The PDK used here is ASAP7 with modified .lib files: the timing, capacitance and power values were changed, while the .lef, .gds and wire RC files are unchanged. All results below are for the modified .lib, and differ from what the original PDK gives.

==> config.mk <==
export PLATFORM = asap7
export DESIGN_NAME = mem_port
export DESIGN_NICKNAME = d
export VERILOG_FILES = /design/src/rtl/mem_port_pkg.sv /design/src/rtl/mem_lane.sv /design/src/rtl/mem_port.sv
export SDC_FILE = /design/constraint.sdc
export NUM_CORES = 1
export LEC_CHECK = 0
export ABC_AREA = 1
export BC_NLDM_LIB_FILES = /design/modified/asap7sc7p5t_AO_RVT_FF_nldm_211120.lib /design/modified/asap7sc7p5t_INVBUF_RVT_FF_nldm_220122.lib /design/modified/asap7sc7p5t_OA_RVT_FF_nldm_211120.lib /design/modified/asap7sc7p5t_SIMPLE_RVT_FF_nldm_211120.lib /design/modified/asap7sc7p5t_SEQ_RVT_FF_nldm_220123.lib
export BUFFER_PORTS_ARGS = -buffer_cell BUFx2_ASAP7_75t_R
export CELL_PAD_IN_SITES_DETAIL_PLACEMENT = 1
export CELL_PAD_IN_SITES_GLOBAL_PLACEMENT = 2
export CORE_MARGIN = 1
export CORE_UTILIZATION = 24
export CORNER = BC
export DETAILED_ROUTE_END_ITERATION = 10
export GPL_ROUTABILITY_DRIVEN = 0
export PLACE_DENSITY = 0.56
export SLEW_MARGIN = 0
export SYNTH_ARGS = -nofsm -noshare
export SYNTH_HDL_FRONTEND = slang
export SYNTH_SLANG_ARGS = --single-unit
export TNS_END_PERCENT = 30
==> constraint.sdc <==
# times in ps, capacitances in fF
create_clock -name clk_i -period 540 [get_ports clk_i]
set_input_delay 0 -clock clk_i [delete_from_list [all_inputs] [get_ports clk_i]]
set_output_delay 0 -clock clk_i [all_outputs]
set_load 5 [all_outputs]
==> src/rtl/mem_port_pkg.sv <==
// Shared widths, access-size and FSM state encodings for the memory port.
// No logic; types and one helper only.
// Imported by mem_port and mem_lane.
package mem_port_pkg;

    localparam int ADR_WIDTH = 32;
    localparam int DAT_WIDTH = 64;

    typedef enum logic [1:0] {
        SIZE_BYTE  = 2'd0,
        SIZE_HALF  = 2'd1,
        SIZE_WORD  = 2'd2,
        SIZE_DWORD = 2'd3
    } size_e;

    typedef enum logic [2:0] {
        ST_IDLE = 3'd0,
        ST_RD   = 3'd1,
        ST_GAP  = 3'd2,
        ST_WR   = 3'd3,
        ST_RESP = 3'd4
    } state_e;

    // Request fields held for the life of one transaction.
    typedef struct packed {
        logic                 we;
        logic [2:0]           off;
        size_e                size;
        logic [DAT_WIDTH-1:0] dat;
    } req_t;

    // An access is misaligned when any address bit below its size is set.
    function automatic logic is_misaligned(input logic [2:0] off, input size_e size);
        case (size)
            SIZE_BYTE: return 1'b0;
            SIZE_HALF: return off[0];
            SIZE_WORD: return |off[1:0];
            default:   return |off;
        endcase
    endfunction

endpackage

==> src/rtl/mem_lane.sv <==
// Byte-lane extract (load) and merge (sub-dword store) for an 8-byte word.
// Purely combinational, zero latency.
// No flow control.
module mem_lane
    import mem_port_pkg::*;
(
    input  size_e                size,
    input  logic [2:0]           offset,
    input  logic [DAT_WIDTH-1:0] word,
    input  logic [DAT_WIDTH-1:0] data,
    output logic [DAT_WIDTH-1:0] extracted,
    output logic [DAT_WIDTH-1:0] merged
);

    logic [7:0]           base_en;
    logic [7:0]           lane_en;
    logic [DAT_WIDTH-1:0] bit_en;
    logic [DAT_WIDTH-1:0] shifted;

    // Build the addressed lane mask, then pull the field down or push data up into it.
    always_comb begin
        base_en   = 8'h00;
        lane_en   = 8'h00;
        bit_en    = '0;
        shifted   = '0;
        extracted = '0;
        merged    = '0;

        case (size)
            SIZE_BYTE: base_en = 8'h01;
            SIZE_HALF: base_en = 8'h03;
            SIZE_WORD: base_en = 8'h0F;
            default:   base_en = 8'hFF;
        endcase
        lane_en = base_en << offset;
        for (int b = 0; b < 8; b++) begin
            bit_en[8*b +: 8] = {8{lane_en[b]}};
        end

        shifted = word >> {offset, 3'b000};
        case (size)
            SIZE_BYTE: extracted = {56'b0, shifted[7:0]};
            SIZE_HALF: extracted = {48'b0, shifted[15:0]};
            SIZE_WORD: extracted = {32'b0, shifted[31:0]};
            default:   extracted = shifted;
        endcase

        merged = (word & ~bit_en) | ((data << {offset, 3'b000}) & bit_en);
    end

endmodule

==> src/rtl/mem_port.sv <==
// Byte-granular load/store front end onto an 8-byte-word Wishbone slave (RMW for sub-dword stores).
// Latency with 1-cycle-ack slave: load 3, dword store 3, sub-dword store 6, misaligned 1.
// One transaction in flight; req_ready_o high only in IDLE, slave stalls extend RD/WR up to a timeout.
module mem_port
    import mem_port_pkg::*;
#(
    parameter int TIMEOUT_CYCLES = 255
) (
    input  logic                 clk_i,
    input  logic                 rst_i,
    input  logic                 req_valid_i,
    output logic                 req_ready_o,
    input  logic                 req_we_i,
    input  logic [ADR_WIDTH-1:0] req_adr_i,
    input  logic [1:0]           req_size_i,
    input  logic [DAT_WIDTH-1:0] req_dat_i,
    output logic                 rsp_valid_o,
    output logic [DAT_WIDTH-1:0] rsp_dat_o,
    output logic                 rsp_err_o,
    output logic [ADR_WIDTH-1:0] mem_adr_o,
    output logic [DAT_WIDTH-1:0] mem_dat_o,
    input  logic [DAT_WIDTH-1:0] mem_dat_i,
    output logic                 mem_we_o,
    output logic                 mem_cyc_o,
    output logic                 mem_stb_o,
    input  logic                 mem_ack_i,
    input  logic                 mem_err_i
);

    localparam int TMO_W = (TIMEOUT_CYCLES < 1) ? 1 : $clog2(TIMEOUT_CYCLES + 1);
    localparam int TMO_LAST = (TIMEOUT_CYCLES < 1) ? 0 : TIMEOUT_CYCLES - 1;

    state_e               state;
    req_t                 req_q;
    logic [DAT_WIDTH-1:0] rd_word_q;
    logic [TMO_W-1:0]     tmo_cnt;
    logic                 tmo_hit;
    logic [DAT_WIDTH-1:0] lane_word;
    logic [DAT_WIDTH-1:0] lane_extracted;
    logic [DAT_WIDTH-1:0] lane_merged;
    size_e                req_size;

    assign req_size = size_e'(req_size_i);

    // Final waiting cycle of a bus phase: the next edge without ack is a timeout.
    assign tmo_hit = (tmo_cnt >= TMO_W'(TMO_LAST));

    // Loads extract straight from the bus on the ack edge; RMW merges from the captured word.
    assign lane_word = (state == ST_RD) ? mem_dat_i : rd_word_q;

    mem_lane u_lane (
        .size      (req_q.size),
        .offset    (req_q.off),
        .word      (lane_word),
        .data      (req_q.dat),
        .extracted (lane_extracted),
        .merged    (lane_merged)
    );

    // Transaction FSM; every bus and response output is registered here.
    always_ff @(posedge clk_i or negedge rst_i) begin
        if (!rst_i) begin
            state       <= ST_IDLE;
            req_q       <= '0;
            rd_word_q   <= '0;
            tmo_cnt     <= '0;
            req_ready_o <= 1'b1;
            rsp_valid_o <= 1'b0;
            rsp_err_o   <= 1'b0;
            rsp_dat_o   <= '0;
            mem_adr_o   <= '0;
            mem_dat_o   <= '0;
            mem_we_o    <= 1'b0;
            mem_cyc_o   <= 1'b0;
            mem_stb_o   <= 1'b0;
        end else begin
            case (state)
                ST_IDLE: begin
                    if (req_valid_i) begin
                        req_q       <= '{we: req_we_i, off: req_adr_i[2:0], size: req_size, dat: req_dat_i};
                        req_ready_o <= 1'b0;
                        rsp_dat_o   <= '0;
                        tmo_cnt     <= '0;
                        if (is_misaligned(req_adr_i[2:0], req_size)) begin
                            state       <= ST_RESP;
                            rsp_valid_o <= 1'b1;
                            rsp_err_o   <= 1'b1;
                        end else begin
                            mem_adr_o <= {req_adr_i[ADR_WIDTH-1:3], 3'b000};
                            mem_cyc_o <= 1'b1;
                            mem_stb_o <= 1'b1;
                            if (req_we_i && (req_size == SIZE_DWORD)) begin
                                state     <= ST_WR;
                                mem_we_o  <= 1'b1;
                                mem_dat_o <= req_dat_i;
                            end else begin
                                state    <= ST_RD;
                                mem_we_o <= 1'b0;
                            end
                        end
                    end
                end

                ST_RD: begin
                    // err wins over a simultaneous ack
                    if (mem_err_i || (!mem_ack_i && tmo_hit)) begin
                        state       <= ST_RESP;
                        mem_cyc_o   <= 1'b0;
                        mem_stb_o   <= 1'b0;
                        rsp_valid_o <= 1'b1;
                        rsp_err_o   <= 1'b1;
                    end else if (mem_ack_i) begin
                        mem_stb_o <= 1'b0;
                        if (req_q.we) begin
                            // keep cyc through GAP so the RMW stays one bus tenure
                            state     <= ST_GAP;
                            rd_word_q <= mem_dat_i;
                        end else begin
                            state       <= ST_RESP;
                            mem_cyc_o   <= 1'b0;
                            rsp_valid_o <= 1'b1;
                            rsp_err_o   <= 1'b0;
                            rsp_dat_o   <= lane_extracted;
                        end
                    end else if (tmo_cnt != '1) begin
                        tmo_cnt <= tmo_cnt + 1'b1;
                    end
                end

                ST_GAP: begin
                    state     <= ST_WR;
                    mem_stb_o <= 1'b1;
                    mem_we_o  <= 1'b1;
                    mem_dat_o <= lane_merged;
                    tmo_cnt   <= '0;
                end

                ST_WR: begin
                    if (mem_err_i || mem_ack_i || tmo_hit) begin
                        state       <= ST_RESP;
                        mem_cyc_o   <= 1'b0;
                        mem_stb_o   <= 1'b0;
                        mem_we_o    <= 1'b0;
                        rsp_valid_o <= 1'b1;
                        rsp_err_o   <= mem_err_i || !mem_ack_i;
                    end else if (tmo_cnt != '1) begin
                        tmo_cnt <= tmo_cnt + 1'b1;
                    end
                end

                ST_RESP: begin
                    state       <= ST_IDLE;
                    rsp_valid_o <= 1'b0;
                    rsp_err_o   <= 1'b0;
                    req_ready_o <= 1'b1;
                end

                default: begin
                    state       <= ST_IDLE;
                    mem_cyc_o   <= 1'b0;
                    mem_stb_o   <= 1'b0;
                    mem_we_o    <= 1'b0;
                    rsp_valid_o <= 1'b0;
                    rsp_err_o   <= 1'b0;
                    req_ready_o <= 1'b1;
                end
            endcase
        end
    end

endmodule
==> asap7_excerpts/config.mk <==
# Excerpt of asap7/config.mk
# The design's config.mk overrides what is set with ?=.
export DONT_USE_CELLS          = *x1p*_ASAP7* *xp*_ASAP7*
export DONT_USE_CELLS          += SDF* ICG*
export MIN_ROUTING_LAYER       ?= M2
export MIN_CLK_ROUTING_LAYER   ?= M4
export MAX_ROUTING_LAYER       ?= M7
==> asap7_excerpts/tech.lef <==
# Excerpt of asap7/lef/asap7_tech_1x_201209.lef
LAYER M1
  TYPE ROUTING ;
  DIRECTION VERTICAL ;
  PITCH 0.036 ;
  WIDTH 0.018 ;
END M1
LAYER M2
  TYPE ROUTING ;
  DIRECTION HORIZONTAL ;
  WIDTH 0.018 ;
  PITCH 0.045 0.036 ;
END M2
LAYER M3
  TYPE ROUTING ;
  DIRECTION VERTICAL ;
  PITCH 0.036 ;
  WIDTH 0.018 ;
END M3
LAYER M4
  TYPE ROUTING ;
  DIRECTION HORIZONTAL ;
  PITCH 0.048 ;
  WIDTH 0.024 ;
END M4
LAYER M5
  TYPE ROUTING ;
  DIRECTION VERTICAL ;
  PITCH 0.048 ;
  WIDTH 0.024 ;
END M5
LAYER M6
  TYPE ROUTING ;
  DIRECTION HORIZONTAL ;
  PITCH 0.064 ;
  WIDTH 0.032 ;
END M6
LAYER M7
  TYPE ROUTING ;
  DIRECTION VERTICAL ;
  PITCH 0.064 ;
  WIDTH 0.032 ;
  TYPE ROUTING ;
  DIRECTION VERTICAL ;
END M7
# Excerpt of asap7/lef/asap7sc7p5t_28_R_1x_220121a.lef
SITE asap7sc7p5t
  CLASS CORE ;
  SIZE 0.054 BY 0.270 ;
END asap7sc7p5t
==> asap7_excerpts/setRC.tcl <==
# Excerpt of asap7/setRC.tcl
# Resistance in kohm and capacitance in fF, per um of wire. Final timing uses extracted values instead.
set_layer_rc -layer M2 -resistance 4.62311E-02 -capacitance 1.84542E-01
set_layer_rc -layer M3 -resistance 3.63251E-02 -capacitance 1.53955E-01
set_layer_rc -layer M4 -resistance 2.03083E-02 -capacitance 1.89434E-01
set_layer_rc -layer M5 -resistance 1.93005E-02 -capacitance 1.71593E-01
set_layer_rc -layer M6 -resistance 1.18619E-02 -capacitance 1.76146E-01
set_layer_rc -layer M7 -resistance 1.25311E-02 -capacitance 1.47030E-01
set_wire_rc -signal -resistance 3.23151E-02 -capacitance 1.73323E-01
set_wire_rc -clock -resistance 5.13971E-02 -capacitance 1.44549E-01
==> asap7_excerpts/modified/cells.lib <==
/* Modified .lib (not the original ASAP7 values) */
/* An excerpt, not the whole library; the values are the modified ones that the flow read. It holds,
   for a selection of cell families, the type with the most instances after synthesis. It also
   covers part of the worst setup path after synthesis. Delay tables are given for some arcs of that
   path, cut to the rows and columns near its slews and loads. Further tables are examples, with
   their first few index points only. All files have the units and conditions of the first. Other
   cells, attributes and tables are omitted. */
/* /design/modified/asap7sc7p5t_AO_RVT_FF_nldm_211120.lib (modified) */
library (asap7sc7p5t_AO_RVT_FF_nldm_211120) {
  delay_model : table_lookup;
  capacitive_load_unit (1,ff);
  leakage_power_unit : "1pW";
  time_unit : "1ps";
  voltage_unit : "1V";
  input_threshold_pct_fall : 50;
  input_threshold_pct_rise : 50;
  nom_voltage : 0.77;
  output_threshold_pct_fall : 50;
  output_threshold_pct_rise : 50;
  slew_lower_threshold_pct_fall : 10;
  slew_lower_threshold_pct_rise : 10;
  slew_upper_threshold_pct_fall : 90;
  slew_upper_threshold_pct_rise : 90;
  lu_table_template (delay_template_7x7_x1) {
    variable_1 : input_net_transition;
    variable_2 : total_output_net_capacitance;
  }
  power_lut_template (power_template_7x7_x1) {
    variable_1 : input_transition_time;
    variable_2 : total_output_net_capacitance;
  }
  cell (AO21x1_ASAP7_75t_R) {
    area : 0.08748;
    leakage_power () {
      value : 139.426;
    }
    pin (Y) {
      direction : output;
      function : "(A1 * A2) + (B)";
      internal_power () {
        related_pin : "B";
        when : "(!A1 * !A2)";
        rise_power (power_template_7x7_x1) {
          index_1 ("5, 10");
          index_2 ("0.72, 1.44, 2.88");
          values ( \
            "0.203038, 0.212589, 0.220873", \
            "0.193289, 0.201149, 0.209722" \
          );
        }
      }
    }
    pin (A1) {
      direction : input;
      capacitance : 0.731609;
      rise_capacitance : 0.731609;
      fall_capacitance : 0.721684;
    }
    pin (A2) {
      direction : input;
      capacitance : 0.748324;
      rise_capacitance : 0.748324;
      fall_capacitance : 0.748121;
    }
    pin (B) {
      direction : input;
      capacitance : 0.748666;
      rise_capacitance : 0.739645;
      fall_capacitance : 0.748666;
    }
  }
  cell (AOI211x1_ASAP7_75t_R) {
    area : 0.17496;
    pin (Y) {
      direction : output;
      function : "(!A1 * !B * !C) + (!A2 * !B * !C)";
      timing () {
        related_pin : "A1";
        timing_sense : negative_unate;
        timing_type : combinational;
        cell_fall (delay_template_7x7_x1) {
          index_1 ("20, 40, 80");
          index_2 ("0.72, 1.44, 2.88");
          values ( \
            "25.4588, 31.2824, 42.0534", \
            "30.8591, 37.2348, 49.1295", \
            "38.8333, 46.6335, 59.7555" \
          );
        }
      }
    }
    pin (A1) {
      direction : input;
      capacitance : 1.08061;
      rise_capacitance : 1.07038;
      fall_capacitance : 1.08061;
    }
    pin (A2) {
      direction : input;
      capacitance : 1.17646;
      rise_capacitance : 1.1578;
      fall_capacitance : 1.17646;
    }
    pin (B) {
      direction : input;
      capacitance : 1.15059;
      rise_capacitance : 1.13134;
      fall_capacitance : 1.15059;
    }
    pin (C) {
      direction : input;
      capacitance : 1.25042;
      rise_capacitance : 1.25042;
      fall_capacitance : 1.24848;
    }
  }
}
/* /design/modified/asap7sc7p5t_INVBUF_RVT_FF_nldm_220122.lib (modified) */
library (asap7sc7p5t_INVBUF_RVT_FF_nldm_211120) {
  lu_table_template (delay_template_7x7_x1) {
    variable_1 : input_net_transition;
    variable_2 : total_output_net_capacitance;
  }
  cell (BUFx2_ASAP7_75t_R) {
    area : 0.0729;
    leakage_power () {
      value : 117.421;
    }
    pin (Y) {
      direction : output;
      function : "A";
    }
    pin (A) {
      direction : input;
      capacitance : 0.634746;
      rise_capacitance : 0.634746;
      fall_capacitance : 0.634377;
    }
  }
  cell (BUFx3_ASAP7_75t_R) {
    area : 0.08748;
    pin (Y) {
      direction : output;
      function : "A";
      timing () {
        related_pin : "A";
        timing_sense : positive_unate;
        timing_type : combinational;
        cell_rise (delay_template_7x7_x1) {
          index_1 ("20, 40, 80");
          index_2 ("5.76, 11.52");
          values ( \
            "40.3809, 50.8038", \
            "47.6398, 58.2455", \
            "57.1604, 67.8065" \
          );
        }
      }
    }
    pin (A) {
      direction : input;
      capacitance : 0.762864;
      rise_capacitance : 0.762703;
      fall_capacitance : 0.762864;
    }
  }
  cell (INVx1_ASAP7_75t_R) {
    area : 0.04374;
    leakage_power () {
      value : 73.7126;
    }
    pin (Y) {
      direction : output;
      function : "!A";
      timing () {
        related_pin : "A";
        timing_sense : negative_unate;
        timing_type : combinational;
        cell_rise (delay_template_7x7_x1) {
          index_1 ("10, 20, 40");
          index_2 ("0.72, 1.44");
          values ( \
            "8.92764, 11.8428", \
            "11.7266, 15.5987", \
            "15.6365, 20.7714" \
          );
        }
      }
    }
    pin (A) {
      direction : input;
      capacitance : 0.820459;
      rise_capacitance : 0.820414;
      fall_capacitance : 0.820459;
    }
  }
}
/* /design/modified/asap7sc7p5t_OA_RVT_FF_nldm_211120.lib (modified) */
library (asap7sc7p5t_OA_RVT_FF_nldm_211120) {
  lu_table_template (delay_template_7x7_x1) {
    variable_1 : input_net_transition;
    variable_2 : total_output_net_capacitance;
  }
  cell (OAI21x1_ASAP7_75t_R) {
    area : 0.11664;
    leakage_power () {
      value : 116.3;
    }
    pin (Y) {
      direction : output;
      function : "(!A1 * !A2) + (!B)";
      timing () {
        related_pin : "A1";
        timing_sense : negative_unate;
        timing_type : combinational;
        cell_rise (delay_template_7x7_x1) {
          index_1 ("5, 10, 20");
          index_2 ("0.72, 1.44");
          values ( \
            "14.1808, 17.7445", \
            "16.9809, 20.4886", \
            "21.6539, 25.9926" \
          );
        }
      }
    }
    pin (A1) {
      direction : input;
      capacitance : 1.23921;
      rise_capacitance : 1.23921;
      fall_capacitance : 1.22492;
    }
    pin (A2) {
      direction : input;
      capacitance : 1.07892;
      rise_capacitance : 1.07761;
      fall_capacitance : 1.07892;
    }
    pin (B) {
      direction : input;
      capacitance : 1.37889;
      rise_capacitance : 1.37827;
      fall_capacitance : 1.37889;
    }
  }
}
/* /design/modified/asap7sc7p5t_SIMPLE_RVT_FF_nldm_211120.lib (modified) */
library (asap7sc7p5t_SIMPLE_RVT_FF_nldm_250407) {
  lu_table_template (delay_template_7x7) {
    variable_1 : input_net_transition;
    variable_2 : total_output_net_capacitance;
  }
  power_lut_template (power_template_7x7) {
    variable_1 : input_transition_time;
    variable_2 : total_output_net_capacitance;
  }
  cell (AND3x1_ASAP7_75t_R) {
    area : 0.08748;
    cell_leakage_power : 83.1822;
    leakage_power () {
      value : 83.1822;
    }
    pin (Y) {
      direction : output;
      function : "(A * B * C)";
      timing () {
        related_pin : "A";
        timing_sense : positive_unate;
        timing_type : combinational;
        cell_rise (delay_template_7x7) {
          index_1 ("5, 10, 20");
          index_2 ("0.72, 1.44, 2.88");
          values ( \
            "24.8533, 28.8926, 35.79", \
            "26.8347, 30.8515, 37.7382", \
            "30.7622, 34.8001, 41.7085" \
          );
        }
      }
    }
    pin (A) {
      direction : input;
      capacitance : 0.836252;
      rise_capacitance : 0.8351;
      fall_capacitance : 0.836252;
    }
    pin (B) {
      direction : input;
      capacitance : 0.783932;
      rise_capacitance : 0.783932;
      fall_capacitance : 0.769633;
    }
    pin (C) {
      direction : input;
      capacitance : 0.826134;
      rise_capacitance : 0.826134;
      fall_capacitance : 0.810852;
    }
  }
  cell (NAND2x1_ASAP7_75t_R) {
    area : 0.08748;
    cell_leakage_power : 137.283;
    leakage_power () {
      value : 137.283;
    }
    pin (Y) {
      direction : output;
      function : "(!A) + (!B)";
    }
    pin (A) {
      direction : input;
      capacitance : 1.4782;
      rise_capacitance : 1.4782;
      fall_capacitance : 1.43207;
    }
    pin (B) {
      direction : input;
      capacitance : 1.48035;
      rise_capacitance : 1.47815;
      fall_capacitance : 1.48035;
    }
  }
  cell (NAND2x2_ASAP7_75t_R) {
    area : 0.1458;
    pin (Y) {
      direction : output;
      function : "(!A) + (!B)";
      timing () {
        related_pin : "A";
        timing_sense : negative_unate;
        timing_type : combinational;
        cell_rise (delay_template_7x7) {
          index_1 ("20, 40, 80");
          index_2 ("2.88, 5.76, 11.52");
          values ( \
            "24.9133, 31.9037, 45.0755", \
            "33.1537, 42.2693, 56.9789", \
            "45.1347, 57.118, 76.3915" \
          );
        }
      }
    }
    pin (A) {
      direction : input;
      capacitance : 2.87575;
      rise_capacitance : 2.87575;
      fall_capacitance : 2.78958;
    }
    pin (B) {
      direction : input;
      capacitance : 3.04381;
      rise_capacitance : 3.03859;
      fall_capacitance : 3.04381;
    }
  }
  cell (NOR2x1_ASAP7_75t_R) {
    area : 0.08748;
    cell_leakage_power : 73.3966;
    leakage_power () {
      value : 73.3966;
    }
    pin (Y) {
      direction : output;
      function : "(!A * !B)";
      internal_power () {
        related_pin : "B";
        rise_power (power_template_7x7) {
          index_1 ("5, 10");
          index_2 ("0.72, 1.44");
          values ( \
            "0.641055, 0.65587", \
            "0.624583, 0.636869" \
          );
        }
      }
    }
    pin (A) {
      direction : input;
      capacitance : 0.99139;
      rise_capacitance : 0.958003;
      fall_capacitance : 0.99139;
    }
    pin (B) {
      direction : input;
      capacitance : 1.00481;
      rise_capacitance : 1.00481;
      fall_capacitance : 1.00303;
    }
  }
  cell (NOR3x1_ASAP7_75t_R) {
    area : 0.16038;
    pin (Y) {
      direction : output;
      function : "(!A * !B * !C)";
      timing () {
        related_pin : "C";
        timing_sense : negative_unate;
        timing_type : combinational;
        cell_rise (delay_template_7x7) {
          index_1 ("40, 80, 160");
          index_2 ("1.44, 2.88");
          values ( \
            "24.0548, 30.8685", \
            "28.0997, 36.2527", \
            "31.8955, 42.566" \
          );
        }
      }
    }
    pin (A) {
      direction : input;
      capacitance : 1.30606;
      rise_capacitance : 1.30606;
      fall_capacitance : 1.30177;
    }
    pin (B) {
      direction : input;
      capacitance : 1.27081;
      rise_capacitance : 1.22597;
      fall_capacitance : 1.27081;
    }
    pin (C) {
      direction : input;
      capacitance : 1.23505;
      rise_capacitance : 1.18534;
      fall_capacitance : 1.23505;
    }
  }
  cell (OR3x1_ASAP7_75t_R) {
    area : 0.08748;
    cell_leakage_power : 95.3768;
    leakage_power () {
      value : 95.3768;
    }
    pin (Y) {
      direction : output;
      function : "(A) + (B) + (C)";
      timing () {
        related_pin : "A";
        timing_sense : positive_unate;
        timing_type : combinational;
        cell_rise (delay_template_7x7) {
          index_1 ("5, 10, 20");
          index_2 ("0.72, 1.44, 2.88");
          values ( \
            "14.0796, 17.0132, 22.5118", \
            "16.063, 19.0003, 24.5095", \
            "18.7722, 21.7518, 27.3364" \
          );
        }
      }
    }
    pin (A) {
      direction : input;
      capacitance : 0.660232;
      rise_capacitance : 0.660232;
      fall_capacitance : 0.658992;
    }
    pin (B) {
      direction : input;
      capacitance : 0.619319;
      rise_capacitance : 0.607475;
      fall_capacitance : 0.619319;
    }
    pin (C) {
      direction : input;
      capacitance : 0.652731;
      rise_capacitance : 0.639495;
      fall_capacitance : 0.652731;
    }
  }
  cell (TIEHIx1_ASAP7_75t_R) {
    area : 0.04374;
    cell_leakage_power : 1.02052;
    leakage_power () {
      value : 1.02052;
    }
    pin (H) {
      direction : output;
      function : "1";
    }
  }
  cell (XOR2x2_ASAP7_75t_R) {
    area : 0.16038;
    cell_leakage_power : 220.808;
    leakage_power () {
      value : 220.808;
    }
    pin (Y) {
      direction : output;
      function : "(A * !B) + (!A * B)";
      timing () {
        related_pin : "A";
        timing_sense : non_unate;
        timing_type : combinational;
        cell_rise (delay_template_7x7) {
          index_1 ("5, 10");
          index_2 ("1.44, 2.88, 5.76");
          values ( \
            "29.3386, 32.6221, 38.2116", \
            "31.2022, 34.491, 40.0794" \
          );
        }
      }
    }
    pin (A) {
      direction : input;
      capacitance : 1.16512;
      rise_capacitance : 1.0749;
      fall_capacitance : 1.16512;
    }
    pin (B) {
      direction : input;
      capacitance : 1.26564;
      rise_capacitance : 1.26564;
      fall_capacitance : 1.25798;
    }
  }
}
/* /design/modified/asap7sc7p5t_SEQ_RVT_FF_nldm_220123.lib (modified) */
library (asap7sc7p5t_SEQ_RVT_FF_nldm_220123) {
  lu_table_template (delay_template_7x7) {
    variable_1 : input_net_transition;
    variable_2 : total_output_net_capacitance;
  }
  power_lut_template (passive_power_template_7x1) {
    variable_1 : input_transition_time;
  }
  cell (DFFASRHQNx1_ASAP7_75t_R) {
    area : 0.37908;
    leakage_power () {
      value : 293.633;
    }
    pin (QN) {
      direction : output;
      function : "IQN";
      timing () {
        related_pin : "CLK";
        timing_sense : non_unate;
        timing_type : rising_edge;
        cell_fall (delay_template_7x7) {
          index_1 ("5, 10");
          index_2 ("2.88, 5.76, 11.52");
          values ( \
            "64.9917, 78.382, 99.9767", \
            "67.1294, 80.5156, 102.11" \
          );
        }
      }
    }
    pin (CLK) {
      direction : input;
      capacitance : 0.603782;
      rise_capacitance : 0.603782;
      fall_capacitance : 0.60355;
      internal_power () {
        when : "(!D * !RESETN * !SETN * !QN)";
        rise_power (passive_power_template_7x1) {
          index_1 ("5, 10");
          values ( \
            "0.377985, 0.372516" \
          );
        }
      }
    }
    pin (D) {
      direction : input;
      capacitance : 0.748115;
      rise_capacitance : 0.748115;
      fall_capacitance : 0.744613;
    }
    pin (RESETN) {
      direction : input;
      capacitance : 0.963491;
      rise_capacitance : 0.963491;
      fall_capacitance : 0.960364;
    }
    pin (SETN) {
      direction : input;
      capacitance : 1.39735;
      rise_capacitance : 1.39453;
      fall_capacitance : 1.39735;
    }
    ff (IQN,IQNN) {
      clear : "!SETN";
      clocked_on : "CLK";
      next_state : "!D";
      preset : "!RESETN";
    }
  }
}
# results with the modified .lib
Yosys cells after proc, flatten, opt, wreduce, memory -nomap -nowiden --
Index checks and enable logic that the tools add are counted.
Operators by class: reduce and logical (&&, ||, !) cells 30, shifts and indexed selects 3, add/sub/neg operators 1, multiplexer cells 55, magnitude comparators 1, bitwise operators 11, equality and inequality tests 22
Operators with widths (number):
- 64-bit two-way mux | 8
- 64-bit one-hot mux with 2 select lines | 2
- 64-bit one-hot mux with 3 select lines | 1
- 64-bit bitwise AND | 2
- 64-bit NOT | 1
- 64-bit bitwise OR | 1
- 64-bit by 6-bit left shift with 64-bit output | 1
- 64-bit by 6-bit >> shifter with 64-bit output | 1
- 8-bit two-way mux | 5
- 8-bit one-hot mux with 4 select lines | 1
- 8-bit one-hot mux with 3 select lines | 1
- 1-bit two-way mux | 22
- 2-bit != test, second input constant | 10
- 3-bit two-way mux | 6
- 1-bit one-hot mux with 4 select lines | 4
- 5-bit AND reduction | 3
- 3-bit one-hot mux with 4 select lines | 1
- 4-bit AND reduction | 3
- 6-bit AND reduction | 2
- 8-bit by 1-bit adder with 8-bit output, second input constant | 1
- 8-bit >= comparator, second input constant | 1
- 8-bit != test, second input constant | 1
- 8-bit by 3-bit left shift with 8-bit output | 1
- 1-bit NOT | 7
- 21 further kinds | 37
Word-level totals: word-level logic and storage cells 139, output and inout port bits 166, flip-flop bits (word level) 308, input bits 168

Longest topological paths before layout --
depth in word-level cells 8, mapped depth 14, depth with buffers taken out 12

Cells and area by module --
From an unflattened synthesis, not the netlist that was laid out.
Second synthesis, totals: cells, all modules 2840, area, all modules 338.708 um2
By module, submodules not included:
- mem_port | cells each 1847, seq. area each 116.757 um2, times used 1, area each 241.066 um2
- mem_lane | cells each 993, seq. area each 0.000 um2, times used 1, area each 97.642 um2

Worst setup path before layout --
No wires, ideal clock.
path kind register to register, start point register state[0], end point register tmo_cnt[6], clock period less this slack 489.1 ps, setup time 21.3 ps, path slack 50.9 ps, data required time 518.7 ps, cell stages (with the launch flop) 10, arrival 467.8 ps, path buffers 2, cell sequence DFFASRHQNx1 -> BUFx2 -> NOR3x1 -> BUFx3 -> AOI211x1 -> NAND2x2 -> NOR2x1 -> NOR2x1 -> NOR2x1 -> INVx1
On the way: word-level cells in the longest chain between the ends 3, elaborated cells between the ends (all ways) 11, those cells by class eq/ne: 7; mux: 1; reduce/logical: 3
RTL lines:
- from (decl) | RTL line mem_port.sv:33 | state_e state;
- from (signal assigned) | RTL line mem_port.sv:63 | state <= ST_IDLE;
- from (signal assigned) | RTL line mem_port.sv:85 | state <= ST_RESP;
- from (signal assigned) | RTL line mem_port.sv:93 | state <= ST_WR;
- 3-bit by 2-bit == test with 1-bit output (tied with other cells) | RTL line mem_port.sv:77 | case (state)
- 2-bit != test (no source line) or 4-bit nonzero test (tied branches)
- 5-bit AND reduction (no source line)
- to (signal assigned) | RTL line mem_port.sv:126 | tmo_cnt <= tmo_cnt + 1'b1;
- to (signal assigned) | RTL line mem_port.sv:147 | tmo_cnt <= tmo_cnt + 1'b1;
- to (decl) | RTL line mem_port.sv:36 | logic [TMO_W-1:0] tmo_cnt;
Parallel ways exist; a longest one is shown, timed or not. A chain may end at the register's enable or synchronous reset.

Worst setup path after layout --
start point register state[0], end point register rsp_dat_o[1]
On the way: word-level cells in the longest chain between the ends 8, elaborated cells between the ends (all ways) 15, those cells by class eq/ne: 5; shift: 1; mux: 6; reduce/logical: 3
RTL lines:
- 3-bit by 1-bit == test with 1-bit output | RTL line mem_port.sv:49, mem_port.sv:77
- 64-bit two-way mux | RTL line mem_port.sv:49 | assign lane_word = (state == ST_RD) ? mem_dat_i : rd_word_q;
- 64-bit by 6-bit >> shifter with 64-bit output | RTL line mem_lane.sv:40 | shifted = word >> {offset, 3'b000};
- 64-bit one-hot mux with 3 select lines | RTL line mem_lane.sv:41 | case (size)
- 64-bit two-way mux | RTL line mem_port.sv:114 | if (req_q.we) begin
- 64-bit two-way mux | RTL line mem_port.sv:112 | end else if (mem_ack_i) begin
- 64-bit two-way mux | RTL line mem_port.sv:106 | if (mem_err_i || (!mem_ack_i && tmo_hit)) begin
- 64-bit one-hot mux with 2 select lines | RTL line mem_port.sv:77
- to (signal assigned) | RTL line mem_port.sv:123 | rsp_dat_o <= lane_extracted;
- to (decl) | RTL line mem_port.sv:18 | output logic [DAT_WIDTH-1:0] rsp_dat_o,
Parallel ways exist; a longest one is shown, timed or not. The select of a mux whose other input is x is not followed.

The excerpt's cells in the synthesized netlist --
Cells by type:
- NOR2x1 | number 570, area 49.864 um2
- INVx1 | number 341, area 14.915 um2
- DFFASRHQNx1 | number 308, area 116.757 um2
- AO21x1 | number 302, area 26.419 um2
- NOR3x1 | number 240, area 38.491 um2
- OAI21x1 | number 187, area 21.812 um2
- BUFx2 | number 148, area 10.789 um2
- AND3x1 | number 136, area 11.897 um2
- NAND2x1 | number 62, area 5.424 um2
- BUFx3 | number 17, area 1.487 um2
- AOI211x1 | number 12, area 2.100 um2
- OR3x1 | number 10, area 0.875 um2
- XOR2x2 | number 4, area 0.642 um2
- NAND2x2 | number 3, area 0.437 um2
- TIEHIx1 | number 1, area 0.044 um2
- types not in the excerpt (19) | number 214, area 24.392 um2
- total | number 2555, area 326.344 um2

Cell delays on the worst setup path before layout --
No wires, ideal clock.
Start of the path: path kind register to register, launch clock arrival 0.0 ps
Arc by arc:
- DFFASRHQNx1 | arc CLK->QN, edge in and out rise->fall, input transition 0.0 ps, load 3.88 fF, cell delay 67.5 ps, arrival at the output 67.5 ps
- BUFx2 | arc A->Y, edge in and out fall->fall, input transition 43.9 ps, load 10.72 fF, cell delay 71.0 ps, arrival at the output 138.5 ps
- NOR3x1 | arc C->Y, edge in and out fall->rise, input transition 59.2 ps, load 2.18 fF, cell delay 29.8 ps, arrival at the output 168.4 ps
- BUFx3 | arc A->Y, edge in and out rise->rise, input transition 38.4 ps, load 8.07 fF, cell delay 51.3 ps, arrival at the output 219.7 ps
- AOI211x1 | arc A1->Y, edge in and out rise->fall, input transition 39.2 ps, load 2.79 fF, cell delay 48.1 ps, arrival at the output 267.8 ps
- NAND2x2 | arc A->Y, edge in and out fall->rise, input transition 68.9 ps, load 11.37 fF, cell delay 70.5 ps, arrival at the output 338.3 ps
- NOR2x1 | arc B->Y, edge in and out rise->fall, input transition 87.3 ps, load 8.02 fF, cell delay 69.2 ps, arrival at the output 407.5 ps
- NOR2x1 | arc B->Y, edge in and out fall->rise, input transition 102.3 ps, load 0.96 fF, cell delay 26.7 ps, arrival at the output 434.2 ps
- NOR2x1 | arc A->Y, edge in and out rise->fall, input transition 37.3 ps, load 0.82 fF, cell delay 21.2 ps, arrival at the output 455.4 ps
- INVx1 | arc A->Y, edge in and out fall->rise, input transition 22.8 ps, load 0.75 fF, cell delay 12.4 ps, arrival at the output 467.8 ps
End of the path: arrival 467.8 ps, data required time 518.7 ps, path slack 50.9 ps

# results with the modified .lib
==> results.yml <==
synth:
  ys_seq_area_share_pct: 35.8
  synth_seq_cells: 308
  ys_warn_count: 1
  synthTopCellsByArea: "DFFASRHQNx1, NOR2x1, NOR3x1, AO21x1, OAI21x1"
  synth_largest_area_cell: "DFFASRHQNx1"
  syn_inst: 2555
  netlist-cell-type-count: 34
  synth.avg_cell_area_um2: 0.128
  netlist_area_um2: 326
  synthArstFlopShare_pct: 100
  synth_top_area_share_pct: 35.8
  yosys_most_used_dff: "DFFASRHQNx1"
pwr:
  p_sw_share_pct: 48.7
  power_frac_comb_pct: 69.4
  clock_power_share_pct: 9.2
  cellPowerDensity_nw_per_um2: 18900
  p_seq_share_pct: 21.4
  p_sw_mw: 4.12
  total_power_mw: 8.45
  leakage_nw: 332
  internal_power_mw: 4.34
  ir_drop_mv: 5.56
cts:
  h-tree-depth: 1
  cts_inserted_buffers: 21
  clock_latency_ps: 159
  clock_path_buffers: 3
  clkTransAtPathRegs_ps: 31
  cts.root.buffer_cell: "BUFx8"
  cts_sinks: 308
  cts_tree: "done"
die:
  die_y_um: 38.9
  die_w_um: 38.9
  rows: 136
  die-area_um2: 1510
  start_util_pct: 24.1
  io_pins: 334
  core-area_um2: 1350
grt:
  grt_use_total_pct: 10.1
  grt_pass1_wl_mm: 18.4
  first_global_vias: 27100
  grt_max_degree: 76
  overflow: 0
worst_hold_path:
  min_path_type: "in -> reg"
final_layout:
  syn2layout_area_growth_pct: 36.9
  insertedDiodeCount: 0
  final_common_cell: "BUFx2"
  layout_common_cells: "BUFx2, NOR2x1, INVx1"
  layout.nets: 4216
  drive_above_1_share_pct: 36.4
  final_util_pct: 33.0
placement:
  dp_slack_ps: -1.07
  port_buffers: 330
  hpwl_mm: 9.97
timing:
  fin_crit_sh_pct: 97.3
  final_max_slew_viol_count: 0
  worst_pin_slew_ps: 271
  finalHoldViolations: 0
  setup_viol: 0
  clock-skew-final_ps: 14.8
  finalCriticalPeriod_ps: 525
  hold_slack_ps: 2.65
  tns_ps: 0
  fmax_ghz: 1.90
  worst_slack_ps: 14.8
  slew-limit-headroom_pct: 15.2
flow_run:
  maxCapViolations: 0
detailed_routing:
  detail-route-antenna-nets: 0
  routed-via-count: 29800
  drc: 0
  first_pass_iters: 4
  wl_mm: 13.2
  avgViaCountPerCell: 6.76
  wl_m3_mm: 6.45
  wl_m4_um: 842
  wl_m2_mm: 5.60
  drt_iter0_drc: 486
  wire_per_inst_um: 3.00
setup_path:
  setup.worst_path.end_class: "flip-flop"
  cp-start-kind: "flip-flop"
  critPathMaxFanout: 10
  critPathKind: "reg -> reg"
  cp.arrival_ps: 657
  required_ps: 672
run_status:
  status: "finished, final reports clean"
## power groups by stage
stage	combinational, mW	sequential (mW)	clock [mW]
after floorplan	4.43	1.75	0
after global placement	5.49	1.84	0
after detailed placement	5.50	1.84	0
after CTS	5.81	1.81	0.791
after global routing	6.09	1.83	0.819
final	5.87	1.81	0.775
## metal layers
metal  track usage, %  share of wire (%)
M5               1.70                2.5
M7                  0                  0
M4               1.98                6.4
M6                  0                  0
M2               24.5                 42
M3               20.7                 49
## timing repair
item	CTS	global route
setup buffers	0	10
hold endpoints to repair	615	95
hold buffers	701	189
endpoints found under the setup margin	4	39
pin swaps	0	2
## critical path, stage by stage (launching register included)
cell and delay [ps]:
DFFASRHQNx1 97, BUFx3 56, NOR2x2 21, BUFx6f 45, AND3x1 36, NOR2x1 36
INVx1 41, NOR2x1 39, NOR3x1 40, NOR3x1 41, OAI21x1 33
## cells in the mapped netlist, types with 21 or more instances
master       instances
NOR2x1             570
INVx1              341
DFFASRHQNx1        308
AO21x1             302
NOR3x1             240
OAI21x1            187
BUFx2              148
AND3x1             136
NAND2x1             62
AOI21x1             56
OA21x2              43
AND2x2              26
OAI22x1             26
AOI22x1             21
## metrics by stage
step | cell area, um2 | std cells
after detailed placement | 372 | 3466
after global placement | 372 | 3466
after floorplan | 340 | 2864
after CTS | 432 | 4204
after global routing | 447 | 4403
final | 447 | 4403
## cells by family (layout without fill, tap and decap cells)
kind of cell / count (synthesis) / count (layout) / synth area share (%)
other cells: 2 / 311 / 0.0268
flops: 308 / 308 / 35.8
simple gates: 1067 / 1067 / 34.1
compound gates: 653 / 653 / 21.1
xor+xnor: 4 / 4 / 0.197
buf+inv: 521 / 1719 / 8.75
## path summary, 6_finish.rpt
kind	from	end	slack, ps	depth (start not counted)
max	state[0]$_DFFE_PN0P_	rsp_dat_o[1]$_DFFE_PN0P_	15	10
min	mem_dat_i[10]	rd_word_q[10]$_DFFE_PN0P_	3	6
max reg2reg	state[0]$_DFFE_PN0P_	rsp_dat_o[1]$_DFFE_PN0P_	15	10
min reg2reg	mem_we_o$_DFFE_PN0P_	mem_we_o$_DFFE_PN0P_	63	1
max in group asynchronous	rst_i	req_q[34]$_DFFE_PN0P_	384	7
min in group asynchronous	rst_i	rd_word_q[61]$_DFFE_PN0P_	42	7
## state kept, by name (all words and copies together), names as in the netlist
register     count
req_q           70
mem_dat_o       64
rd_word_q       64
rsp_dat_o       64
mem_adr_o       29
tmo_cnt          8
state            3
mem_cyc_o        1
mem_stb_o        1
mem_we_o         1
req_ready_o      1
rsp_err_o        1
rsp_valid_o      1
## final cells by class
cell class,count,area (um2)
Clock buffer,22,6.42
Clock inverter,15,1.39
Fill cell,8233,906
Inverter,349,15.5
Multi-Input combinational cell,1724,182
Sequential cell,308,117
Tap cell,341,9.94
Tie cell,311,13.6
Timing Repair Buffer,1333,101
Power figures use the tool's default switching activity.
